<file path="config.mk">
export PLATFORM = ihp-sg13g2
export DESIGN_NAME = mouse_cmd_scheduler
export DESIGN_NICKNAME = d
export VERILOG_FILES = /design/src/rtl/mouse_cmd_pkg.sv /design/src/rtl/mouse_cmd_scheduler_rr_arbiter.sv /design/src/rtl/mouse_cmd_scheduler.sv
export SDC_FILE = /design/constraint.sdc
export NUM_CORES = 1
export LEC_CHECK = 0
export BUFFER_PORTS_ARGS = -buffer_cell sg13g2_buf_2
export CORE_UTILIZATION = 40
export DETAILED_ROUTE_END_ITERATION = 12
export GPL_TIMING_DRIVEN = 0
export HOLD_SLACK_MARGIN = 0.15
export SYNTH_ARGS = -nofsm -noshare
export SYNTH_HDL_FRONTEND = slang
export SYNTH_SLANG_ARGS = --single-unit
</file>
<file path="constraint.sdc">
create_clock -name CLK -period 1.9 [get_ports CLK]
set_input_delay 0.38 -clock CLK [delete_from_list [all_inputs] [get_ports CLK]]
set_output_delay 0.38 -clock CLK [all_outputs]
set_load 0.1 [all_outputs]
</file>
<file path="src/rtl/mouse_cmd_pkg.sv">
// Shared types and PS/2 command/response codes for the mouse command scheduler.
package mouse_cmd_pkg;

   typedef enum logic [2:0] {
      IDLE,
      SEND,
      WAIT_SENT,
      WAIT_ACK,
      FINISH
   } cmdStateT;

   localparam logic [7:0] PS2_ACK      = 8'hFA;
   localparam logic [7:0] PS2_RESEND   = 8'hFE;
   localparam logic [7:0] PS2_ERROR    = 8'hFC;
   localparam logic [7:0] PS2_RESET    = 8'hFF;
   localparam logic [7:0] PS2_SET_RATE = 8'hF3;
   localparam logic [7:0] PS2_ENABLE   = 8'hF4;

endpackage

</file>
<file path="src/rtl/mouse_cmd_scheduler_rr_arbiter.sv">
// Combinational round-robin pick: first requester at or after ptr wins.
module rr_arbiter #(
   parameter int unsigned NUM_REQ = 2,
   localparam int unsigned IW = $clog2(NUM_REQ)
) (
   input  logic [NUM_REQ-1:0] req,
   input  logic [IW-1:0]      ptr,
   output logic [NUM_REQ-1:0] pick,
   output logic [IW-1:0]      pickIdx,
   output logic               anyReq
);

   always_comb begin : pickScan
      int unsigned cand;
      cand    = 0;
      pick    = '0;
      pickIdx = '0;
      anyReq  = 1'b0;
      for (int unsigned off = 0; off < NUM_REQ; off++) begin
         cand = 32'(ptr) + off;
         if (cand >= NUM_REQ) begin
            cand = cand - NUM_REQ;
         end
         if (!anyReq && req[IW'(cand)]) begin
            anyReq             = 1'b1;
            pick[IW'(cand)]    = 1'b1;
            pickIdx            = IW'(cand);
         end
      end
   end

endmodule

</file>
<file path="src/rtl/mouse_cmd_scheduler.sv">
// Arbitrates requester command bytes onto the PS/2 transmitter and tracks ACK/resend/error.
module mouse_cmd_scheduler
   import mouse_cmd_pkg::*;
#(
   parameter int unsigned NUM_REQ     = 2,
   parameter int unsigned ACK_TIMEOUT = 1_000_000,
   parameter int unsigned MAX_RETRY   = 3
) (
   input  logic                 CLK,
   input  logic                 RESET,
   input  logic [NUM_REQ-1:0]   REQ,
   input  logic [8*NUM_REQ-1:0] REQ_BYTE,
   output logic [NUM_REQ-1:0]   GRANT,
   output logic [NUM_REQ-1:0]   DONE,
   output logic [NUM_REQ-1:0]   ERR,
   output logic [7:0]           RESP_BYTE,
   output logic                 BUSY,
   output logic                 SEND_BYTE,
   output logic [7:0]           BYTE_TO_SEND,
   input  logic                 BYTE_SENT,
   output logic                 READ_ENABLE,
   input  logic                 BYTE_READY,
   input  logic [7:0]           BYTE_READ,
   input  logic [1:0]           BYTE_ERROR_CODE
);

   localparam int unsigned IW = $clog2(NUM_REQ);
   localparam int unsigned TW = $clog2(ACK_TIMEOUT + 1);
   localparam int unsigned RW = (MAX_RETRY < 1) ? 1 : $clog2(MAX_RETRY + 1);

   cmdStateT             state;
   logic [IW-1:0]        rrPtr;
   logic [IW-1:0]        idx;
   logic [RW-1:0]        retryCnt;
   logic [TW-1:0]        timer;

   logic [NUM_REQ-1:0]   pick;
   logic [IW-1:0]        pickIdx;
   logic                 anyReq;
   logic [7:0]           pickByte;
   logic [IW-1:0]        nextPtr;
   logic                 timeout;
   logic                 ackBad;
   logic                 canRetry;
   logic                 retryReq;

   rr_arbiter #(.NUM_REQ(NUM_REQ)) uArb (
      .req     (REQ),
      .ptr     (rrPtr),
      .pick    (pick),
      .pickIdx (pickIdx),
      .anyReq  (anyReq)
   );

   assign pickByte = REQ_BYTE[{pickIdx, 3'b000} +: 8];
   assign nextPtr  = (idx == IW'(NUM_REQ - 1)) ? '0 : idx + IW'(1);
   assign timeout  = (timer == TW'(ACK_TIMEOUT));
   assign ackBad   = (BYTE_ERROR_CODE != 2'b00) || (BYTE_READ == PS2_RESEND);
   assign canRetry = (retryCnt < RW'(MAX_RETRY));
   // A byte on BYTE_READY outranks a simultaneous timeout.
   assign retryReq = BYTE_READY ? ackBad : timeout;

   always_ff @(posedge CLK) begin
      if (RESET) begin
         state        <= IDLE;
         rrPtr        <= '0;
         idx          <= '0;
         retryCnt     <= '0;
         timer        <= '0;
         GRANT        <= '0;
         DONE         <= '0;
         ERR          <= '0;
         RESP_BYTE    <= 8'h00;
         BUSY         <= 1'b0;
         SEND_BYTE    <= 1'b0;
         BYTE_TO_SEND <= 8'h00;
         READ_ENABLE  <= 1'b0;
      end else begin
         DONE <= '0;
         ERR  <= '0;
         case (state)
            IDLE: begin
               if (anyReq) begin
                  idx          <= pickIdx;
                  GRANT        <= pick;
                  BYTE_TO_SEND <= pickByte;
                  RESP_BYTE    <= 8'h00;
                  retryCnt     <= '0;
                  BUSY         <= 1'b1;
                  SEND_BYTE    <= 1'b1;
                  state        <= SEND;
               end
            end
            SEND: begin
               SEND_BYTE <= 1'b0;
               timer     <= '0;
               state     <= WAIT_SENT;
            end
            WAIT_SENT: begin
               if (BYTE_SENT) begin
                  timer       <= '0;
                  READ_ENABLE <= 1'b1;
                  state       <= WAIT_ACK;
               end else if (timeout) begin
                  ERR   <= GRANT;
                  state <= FINISH;
               end else begin
                  timer <= timer + TW'(1);
               end
            end
            WAIT_ACK: begin
               if (BYTE_READY) begin
                  RESP_BYTE <= BYTE_READ;
               end
               if (retryReq) begin
                  READ_ENABLE <= 1'b0;
                  if (canRetry) begin
                     retryCnt  <= retryCnt + RW'(1);
                     SEND_BYTE <= 1'b1;
                     state     <= SEND;
                  end else begin
                     ERR   <= GRANT;
                     state <= FINISH;
                  end
               end else if (BYTE_READY && (BYTE_READ == PS2_ACK)) begin
                  READ_ENABLE <= 1'b0;
                  DONE        <= GRANT;
                  state       <= FINISH;
               end else if (BYTE_READY && (BYTE_READ == PS2_ERROR)) begin
                  READ_ENABLE <= 1'b0;
                  ERR         <= GRANT;
                  state       <= FINISH;
               end else if (!timeout) begin
                  timer <= timer + TW'(1);
               end
            end
            FINISH: begin
               GRANT <= '0;
               BUSY  <= 1'b0;
               rrPtr <= nextPtr;
               state <= IDLE;
            end
            default: state <= IDLE;
         endcase
      end
   end

endmodule

</file>
==> flow_summary.toml, run 1 <==
[worst_hold_path]
hold_depth = 2
min_path_type = "reg -> reg"

[sta]
fin_crit_sh_pct = 92.06
worst_pin_slew_ps = 362.1
setup_slack_ps = 150.8
relSlewSlack_pct = 85.56
hold-worst-slack_ps = 308.1
setup_viol = 0
fin_crit_ps = 1749
fanout_violations = 0
slew_viol_final = 0
fmax_ghz = 0.5717
rsz0062_at_grt = "no"
clock-skew-final_ps = 4.139
hold_violations = 0

[status]
outcome = "completed"

[global_route]
grt_pass1_vias = 2799
antenna_found_initial = 0
grt_pass1_wl_mm = 16.91
grt_max_degree = 9
grt-ovfl-total = 0
grtUsageTotal_pct = 6.541

[clocking]
cts_buffers = 9
cts-root-buf = "buf_4"
tritoncts = "done"
ctsLongestPathBuffers = 2
cts_sinks = 52
path_clk_slew_ps = 50
htree_levels = 3
clkLatencyLatePin_ps = 230

[placement]
hpwl_mm = 8.326
portBuffers = 55
dp_slack_ps = -76.81
gp_routability_congestion = 0.4355

[synth]
syn_avg_cell_area_um2 = 15.80
synth_area_um2 = 5294
synth_top_area_share_pct = 48.12
ys_seq_area_share_pct = 48.12
synth.distinct_cells = 34
ys_ff_latch = 52
synth_area_leader_cell = "dfrbpq_1"
netlist_instances = 335
ys_warn_count = 1
ys_top_cells_by_area = "dfrbpq_1 48%, nor2_1 6.6%, o21ai_1 5.5%, a21oi_1 4.3%, or3_1 3.1%"

[worst_setup_path]
crit_type = "reg -> reg"
end_kind = "flop"
cp_max_fo = 8
crit_slowest_cell = "nor3_1"
crit_path_start_kind = "flop"
rr_worst_depth = 9
path_cells = "buf_8 > buf_1 > nor2_1 > nor3_1 > o21ai_1 > buf_2 > buf_1 > or4_1 > a21oi_1"
max_stage_delay_ps = 330
critPathBufInv = 4
cp.depth = 9
cp.arrival_ps = 1860
path_delay_family = "simple AND/OR/NAND/NOR gates"
crit_top_cell = "buf_1"
critPathRequiredTime_ps = 2010
r2r_setup_slack_ps = 150

[cells_and_area]
multiInputGateArea_um2 = 2508
diodes = 0
drive_gt1_share_pct = 17.02
final_common_cell = "buf_2"
nNetsFinal = 500
fillCellCount = 796
area_growth_pct = 21.73
seqCellArea_um2 = 2547
final_cell_mix = "58 x buf_2, 52 x dfrbpq_1, 52 x tiehi"

[power]
pwr-share-seq_pct = 62.4
powerDensity_nw_per_um2 = 391.6
p_sw_uw = 638.8
ir_drop_mv = 2.929
clkPwrFrac_pct = 16.7
combPwrFrac_pct = 21.0
internal_power_mw = 1.885
power_switching_share_pct = 25.31
leakage_nw = 432.7

[route]
first_pass_iters = 4
ant_nets = 0
vias = 2728
drt_wl_total_mm = 10.61
drt_iter0_markers = 146
drc = 0
routed_via_density = 5.804
routedWlPerCell_um = 22.57

[floorplan]
start_util_pct = 40.70
die_area_um2 = 22520
die_h_um = 150.1
top_level_ports = 57
rows = 30
die_w_um = 150.1
core_um2 = 13010
num_tap_cells = 0

[run]
drv_cap = 0
==> path summary, 6_finish.rpt <==
| kind | from | endpoint |
|---|---|---|
| hold reg to reg | READ_ENABLE$_SDFFE_PP0P_ | READ_ENABLE$_SDFFE_PP0P_ |
| setup / recovery | state[1]$_SDFFE_PP0P_ | timer[1]$_SDFFE_PP0P_ |
| hold / removal | READ_ENABLE$_SDFFE_PP0P_ | READ_ENABLE$_SDFFE_PP0P_ |
| setup reg to reg | state[1]$_SDFFE_PP0P_ | timer[1]$_SDFFE_PP0P_ |
==> flip-flops by register name, indices dropped and copies added, names as in the netlist <==
register      count
idx               1
GRANT             2
SEND_BYTE         1
RESP_BYTE         8
state             3
rrPtr             1
ERR               2
BUSY              1
DONE              2
BYTE_TO_SEND      8
retryCnt          2
timer            20
READ_ENABLE       1
==> tightest hold or removal path, stage by stage (launching register included) <==
cell	delay [ps]
dfrbpq_1	190
a21oi_1	50
nor3_1	40
==> what timing repair did <==
item                       CTS  global route
hold buffers                 0             0
gates resized for setup      0             1
setup endpoints to repair    5            11
setup buffers                2             0
==> logic make-up after synthesis <==
group,synth area share [%]
AOI/OAI and AO/OA,14.70
buffers and inverters,4.593
muxes,2.742
and+or+nand+nor,29.17
other,0.1371
DFF,48.12
xor gates and xnor gates,0.5484
==> cell usage after synthesis <==
cell / instances
nor3_1: 15
or4_1: 4
or2_1: 7
a21oi_2: 2
and3_1: 1
nand3_1: 10
nand2b_1: 11
and4_1: 1
a221oi_1: 6
nand2_1: 17
or3_1: 13
mux2_1: 8
nor3_2: 1
nor4_1: 5
and4_2: 1
buf_1: 12
nand3b_1: 3
buf_2: 2
a22oi_1: 11
dfrbpq_1: 52
a21oi_1: 25
o21ai_1: 32
tiehi: 1
nor4_2: 2
a21o_1: 2
buf_8: 3
nor2_1: 48
xnor2_1: 2
inv_2: 1
nor2b_1: 6
inv_1: 11
nor2_2: 2
and2_1: 5
nand4_1: 13
==> metrics by stage <==
step / util (%) / setup TNS (ps) / instance area, µm² / total power, mW / instances
final: 49.54 / 0 / 6445 / 2.524 / 470
after CTS: 49.46 / 0 / 6434 / 2.547 / 470
after global routing: 49.54 / 0 / 6445 / 2.630 / 470
after detailed placement: 48.16 / -411.1 / 6265 / 2.123 / 455
after floorplan: - / 0 / 5665 / 1.975 / 386
after global placement: 47.38 / 0 / 6164 / 2.100 / 441
==> power groups by stage <==
stage / Combinational, mW / Clock (mW) / Sequential [mW]
floorplan: 0.222 / 0 / 1.75
global placement: 0.505 / 0 / 1.59
detailed placement: 0.527 / 0 / 1.60
CTS: 0.529 / 0.444 / 1.57
global route: 0.574 / 0.481 / 1.58
finish: 0.529 / 0.421 / 1.57
==> final cells by class <==
cell class | count | area share [%]
inverter | 12 | 1.042
sequential | 52 | 39.53
clock buffer | 9 | 2.027
clock inverter | 4 | 0.3378
timing repair buffer | 71 | 9.572
buffer | 17 | 2.731
multi-input combinational | 253 | 38.91
tie | 52 | 5.856
==> layer usage <==
| metal | GRT usage, % | wire, µm | vias up |
|---|---|---|---|
| Metal2 | 17.02 | 5974 | 1233 |
| Metal4 | 0.02046 | 197 | 0 |
| Metal1 | - | - | 1453 |
| Metal5 | 0 | 0 | - |
| Metal3 | 9.927 | 4433 | 42 |
Power figures use the tool's default switching activity.
==> run 2, diff against run 1 <==
--- a/config.mk
+++ b/config.mk
@@ -10,6 +10,7 @@
 export DETAILED_ROUTE_END_ITERATION = 12
 export GPL_TIMING_DRIVEN = 0
 export HOLD_SLACK_MARGIN = 0.15
+export REMOVE_ABC_BUFFERS = 1
 export SYNTH_ARGS = -nofsm -noshare
 export SYNTH_HDL_FRONTEND = slang
 export SYNTH_SLANG_ARGS = --single-unit
==> run 2 against run 1 <==
Compared with the run above: critical path depth fell by 1; power fell by 1.2%; hold slack got worse by 6.9 ps; count of clock-buffer cells in the layout did not move; critical path type unchanged; highest routed layer unchanged.
==> flow_summary.toml, run 2 (synthesis results as in run 1) <==
[status]
outcome = "completed"

[placement]
gp_routability_congestion = 0.4355
dp_slack_ps = -75.74
placed_cell_area_um2 = 6142
hpwl_mm = 7.887
dp.cells = 445
portBuffers = 56

[clocking]
cts_buffers = 9
cts_sinks = 52
path_clk_slew_ps = 50
tritoncts = "done"
htree_levels = 3
ctsLongestPathBuffers = 2
clkLatencyLatePin_ps = 240
ctsHoldBuffers = 0
cts-root-buf = "buf_4"

[sta]
rsz0062_at_grt = "no"
setup_slack_ps = 175.1
fin_crit_ps = 1725
worst_pin_slew_ps = 366.1
setup_viol = 0
slew_viol_final = 0
hold-worst-slack_ps = 301.2
clock-skew-final_ps = 8.104
relSlewSlack_pct = 85.40
fin_crit_sh_pct = 90.78
fanout_violations = 0
fmax_ghz = 0.5797
hold_violations = 0

[floorplan]
die_area_um2 = 22520
rows = 30
core_um2 = 13010
start_util_pct = 40.70
num_tap_cells = 0
die_h_um = 150.1
die_w_um = 150.1
top_level_ports = 57

[worst_hold_path]
min_path_type = "reg -> reg"
hold_depth = 2

[run]
drv_cap = 0

[power]
pwr-share-seq_pct = 63.1
power_switching_share_pct = 25.21
clkPwrFrac_pct = 17.0
leakage_nw = 441.8
combPwrFrac_pct = 20.0
internal_power_mw = 1.864
p_sw_uw = 628.6
powerDensity_nw_per_um2 = 396.0
ir_drop_mv = 3.202

[route]
dr.max_layer_used = "Metal4"
ant_nets = 0
route.metal4.wl_um = 147
routed_via_density = 5.760
drt_iter0_markers = 135
first_pass_iters = 4
wl_metal3_mm = 4.597
drt_wl_total_mm = 10.12
wl_metal2_mm = 5.373
routedWlPerCell_um = 22.09
vias = 2638
drc = 0

[worst_setup_path]
crit_path_start_kind = "flop"
end_kind = "flop"
crit_type = "reg -> reg"
rr_worst_depth = 8
critPathRequiredTime_ps = 2020
cp_max_fo = 8
cp.arrival_ps = 1840

[cells_and_area]
diodes = 0
largest_register_ffs = 20
fin_cells = 458
final_cell_mix = "57 x buf_2, 52 x dfrbpq_1, 52 x tiehi"
utilization_pct = 48.40
top_regs = "timer x20, BYTE_TO_SEND x8, RESP_BYTE x8"
regMostFlops = "timer"
design_area_um2 = 6296
final_common_cell = "buf_2"
drive_gt1_share_pct = 16.38
area_growth_pct = 18.92
nNetsFinal = 488

[global_route]
grt_pass1_wl_mm = 16.08
grt_pass1_vias = 2629
grt_max_degree = 9
grt-ovfl-total = 0
antenna_found_initial = 0
grtUsageTotal_pct = 6.156
==> run 2: cell count changes in the layout (fill, tap and decap cells not counted), sizes merged <==
cell,delta
buf,-12
==> run 2: through the flow <==
step                total power [mW]  TNS, ps
floorplan                      1.941        0
global placement               2.066    -2725
detailed placement             2.092   -361.9
CTS                            2.510        0
global route                   2.598        0
finish                         2.493        0
==> run 2: what timing repair did <==
| action | 4_1_cts | 5_1_grt |
|---|---|---|
| gates resized for setup | 0 | 1 |
| setup buffers | 0 | 0 |
| setup endpoints to repair | 0 | 6 |
==> run 2: path summary, 6_finish.rpt <==
kind / start / endpoint / slack, ps
worst max-delay path: timer[16]$_SDFFE_PP0P_ / timer[14]$_SDFFE_PP0P_ / 180
worst min-delay path: READ_ENABLE$_SDFFE_PP0P_ / READ_ENABLE$_SDFFE_PP0P_ / 300
worst max register to register: timer[16]$_SDFFE_PP0P_ / timer[14]$_SDFFE_PP0P_ / 180
worst min register to register: READ_ENABLE$_SDFFE_PP0P_ / READ_ENABLE$_SDFFE_PP0P_ / 300
==> run 2: power groups by stage <==
stage / logic, mW / clock network (mW) / registers, mW
final: 0.498 / 0.423 / 1.57
after global routing: 0.542 / 0.481 / 1.58
after CTS: 0.499 / 0.439 / 1.57
after detailed placement: 0.497 / 0 / 1.59
after global placement: 0.463 / 0 / 1.60
after floorplan: 0.181 / 0 / 1.76
==> run 2: cell type report <==
cell class                      instances  area [µm²]
Inverter                               12       67.13
Tie cell                               52       377.4
Timing Repair Buffer                   76       655.0
Sequential cell                        52        2547
Clock buffer                            9       130.6
Clock inverter                          4       21.77
Fill cell                             777        6713
Multi-Input combinational cell        253        2497
==> run 2: layer usage <==
metal   up-vias  GRT usage, %
Metal5        -             0
Metal1     1432             -
Metal2     1168         15.41
Metal4        0             0
Metal3       38         9.832
==> run 2: critical path, cell delays in order (launching register included) <==
cell      delay (ps)
dfrbpq_1         230
nand3_1          180
nor4_2           270
a21oi_2          170
o21ai_1          210
buf_2            180
buf_1            180
or3_1            130
a21oi_1           60
==> run 3, diff against run 2 <==
--- a/config.mk
+++ b/config.mk
@@ -6,10 +6,13 @@
 export NUM_CORES = 1
 export LEC_CHECK = 0
 export BUFFER_PORTS_ARGS = -buffer_cell sg13g2_buf_2
+export CELL_PAD_IN_SITES_DETAIL_PLACEMENT = 1
+export CELL_PAD_IN_SITES_GLOBAL_PLACEMENT = 1
 export CORE_UTILIZATION = 40
 export DETAILED_ROUTE_END_ITERATION = 12
 export GPL_TIMING_DRIVEN = 0
 export HOLD_SLACK_MARGIN = 0.15
+export PLACE_DENSITY_LB_ADDON = 0.1
 export REMOVE_ABC_BUFFERS = 1
 export SYNTH_ARGS = -nofsm -noshare
 export SYNTH_HDL_FRONTEND = slang
==> run 3 against run 2 <==
Compared with the run above: via count is the same; die area did not move; setup slack lost 47 ps; sequential power is essentially flat; fmax fell by 2.6%; critical path type unchanged; highest routed layer is now Metal5.
==> flow_summary.toml, run 3 (synthesis results as in run 1) <==
[status]
outcome = "completed"

[worst_setup_path]
crit_path_start_kind = "flop"
rr_startpoint = "state[0]$_SDFFE_PP0P_"
cp-endpoint = "timer[18]$_SDFFE_PP0P_"
end_kind = "flop"
cp.arrival_ps = 1880
startpoint = "state[0]$_SDFFE_PP0P_"
r2r_setup_slack_ps = 130
cp_max_fo = 8
critPathRequiredTime_ps = 2010
reg2reg_to = "timer[18]$_SDFFE_PP0P_"
crit_type = "reg -> reg"
rr_worst_depth = 8

[sta]
slew_viol_final = 0
fin_crit_sh_pct = 93.23
fanout_violations = 0
hold_violations = 0
fmax_ghz = 0.5645
fin_crit_ps = 1771
worst_pin_slew_ps = 353.2
clock-skew-final_ps = 8.809
hold-worst-slack_ps = 298.7
setup_viol = 0
relSlewSlack_pct = 85.91
rsz0062_at_grt = "no"

[floorplan]
die_area_um2 = 22520
rows = 30
die_w_um = 150.1
top_level_ports = 57
core_um2 = 13010
start_util_pct = 40.70
die_h_um = 150.1
num_tap_cells = 0

[route]
drt_wl_total_mm = 11.03
routedWlPerCell_um = 24.07
first_pass_iters = 4
wl_metal3_mm = 4.533
route.metal4.wl_um = 119
routed_via_density = 5.760
drt_iter0_markers = 137
drc = 0
wl_metal2_mm = 6.363
vias = 2638
ant_nets = 0

[placement]
placed_cell_area_um2 = 6142
hpwl_mm = 8.719
portBuffers = 56
gp_routability_congestion = 0.4355

[cells_and_area]
design_area_um2 = 6294
top_regs = "timer x20, BYTE_TO_SEND x8, RESP_BYTE x8"
nNetsFinal = 488
regMostFlops = "timer"
diodes = 0
final_cell_mix = "56 x buf_2, 52 x dfrbpq_1, 52 x tiehi"
area_growth_pct = 18.88
fillCellCount = 955
largest_register_ffs = 20
final_common_cell = "buf_2"
drive_gt1_share_pct = 16.16

[clocking]
cts_setup_buffers = 0
htree_levels = 3
ctsResizeCount = 0
cts_buffers = 9
path_clk_slew_ps = 50
tritoncts = "done"
cts-root-buf = "buf_4"
cts_sinks = 52
ctsLongestPathBuffers = 2
ctsHoldBuffers = 0
clkLatencyLatePin_ps = 240

[power]
leakage_nw = 393.1
ir_drop_mv = 3.296
powerDensity_nw_per_um2 = 397.7

[run]
drv_cap = 0

[global_route]
grt_pass1_vias = 2832
grt-ovfl-total = 0
grt_max_degree = 9
antenna_found_initial = 0
grtUsageTotal_pct = 6.846
grt_pass1_wl_mm = 17.79

[worst_hold_path]
hp-start = "READ_ENABLE$_SDFFE_PP0P_"
min_path_type = "reg -> reg"
-- run 3: cell types whose count changed in the layout (fill, tap and decap cells not counted) --
cell | previous run | this run
buf_1 | 19 | 20
buf_2 | 57 | 56
-- run 3: per-layer routing --
metal   vias up  track usage [%]  share of wire [%]
Metal1     1438                -                  -
Metal2     1176            17.93                 58
Metal3       22            10.32                 41
Metal4        2                0                1.1
Metal5        -                0              0.082
-- run 3: worst min-delay path by stage --
stage	to	slack, ps	cells after the start
6_report	READ_ENABLE$_SDFFE_PP0P_	300	2
5_1_grt	RESP_BYTE[7]$_SDFFE_PP0P_	320	3
4_1_cts	READ_ENABLE$_SDFFE_PP0P_	310	2
3_5_place_dp	READ_ENABLE$_SDFFE_PP0P_	290	2
3_3_place_gp	idx$_SDFFE_PP0P_	290	2
2_1_floorplan	idx$_SDFFE_PP0P_	270	2
-- run 3: final cells by class --
type                    instances  area [µm²]  area share, %
flip-flops and latches         52        2547          40.47
multi-input cells             253        2497          39.67
repair buffers                 76       653.2          10.38
tie cells                      52       377.4          5.996
clock buffers                   9       130.6          2.076
inverters                      12       67.13          1.067
clock inverters                 4       21.77         0.3459
-- run 3: critical path, cell delays in order (launching register included) --
cell      delay (ps)
dfrbpq_1         210
buf_1            170
nor2_1           170
nor3_1           340
o21ai_1          190
buf_1            180
buf_1            140
or4_1            200
o21ai_1           40
-- run 3: per-stage QoR --
step                      util, %  total power, mW  cells  setup slack, ps  setup TNS [ps]
after floorplan                 -            1.941    369            189.0               0
after global routing        48.38            2.614    458            35.40               0
after global placement      46.09            2.069    425           -253.0           -2832
after detailed placement    47.21            2.101    445           -47.88          -155.2
after CTS                   48.38            2.529    458            155.4               0
final                       48.38            2.503    458            128.6               0
-- run 3: power breakdown --
group | internal [mW] | total (mW) | switching [mW]
logic | 0.130 | 0.503 | 0.373
clock network | 0.181 | 0.426 | 0.244
registers | 1.55 | 1.57 | 0.0222
total | 1.86 | 2.50 | 0.640
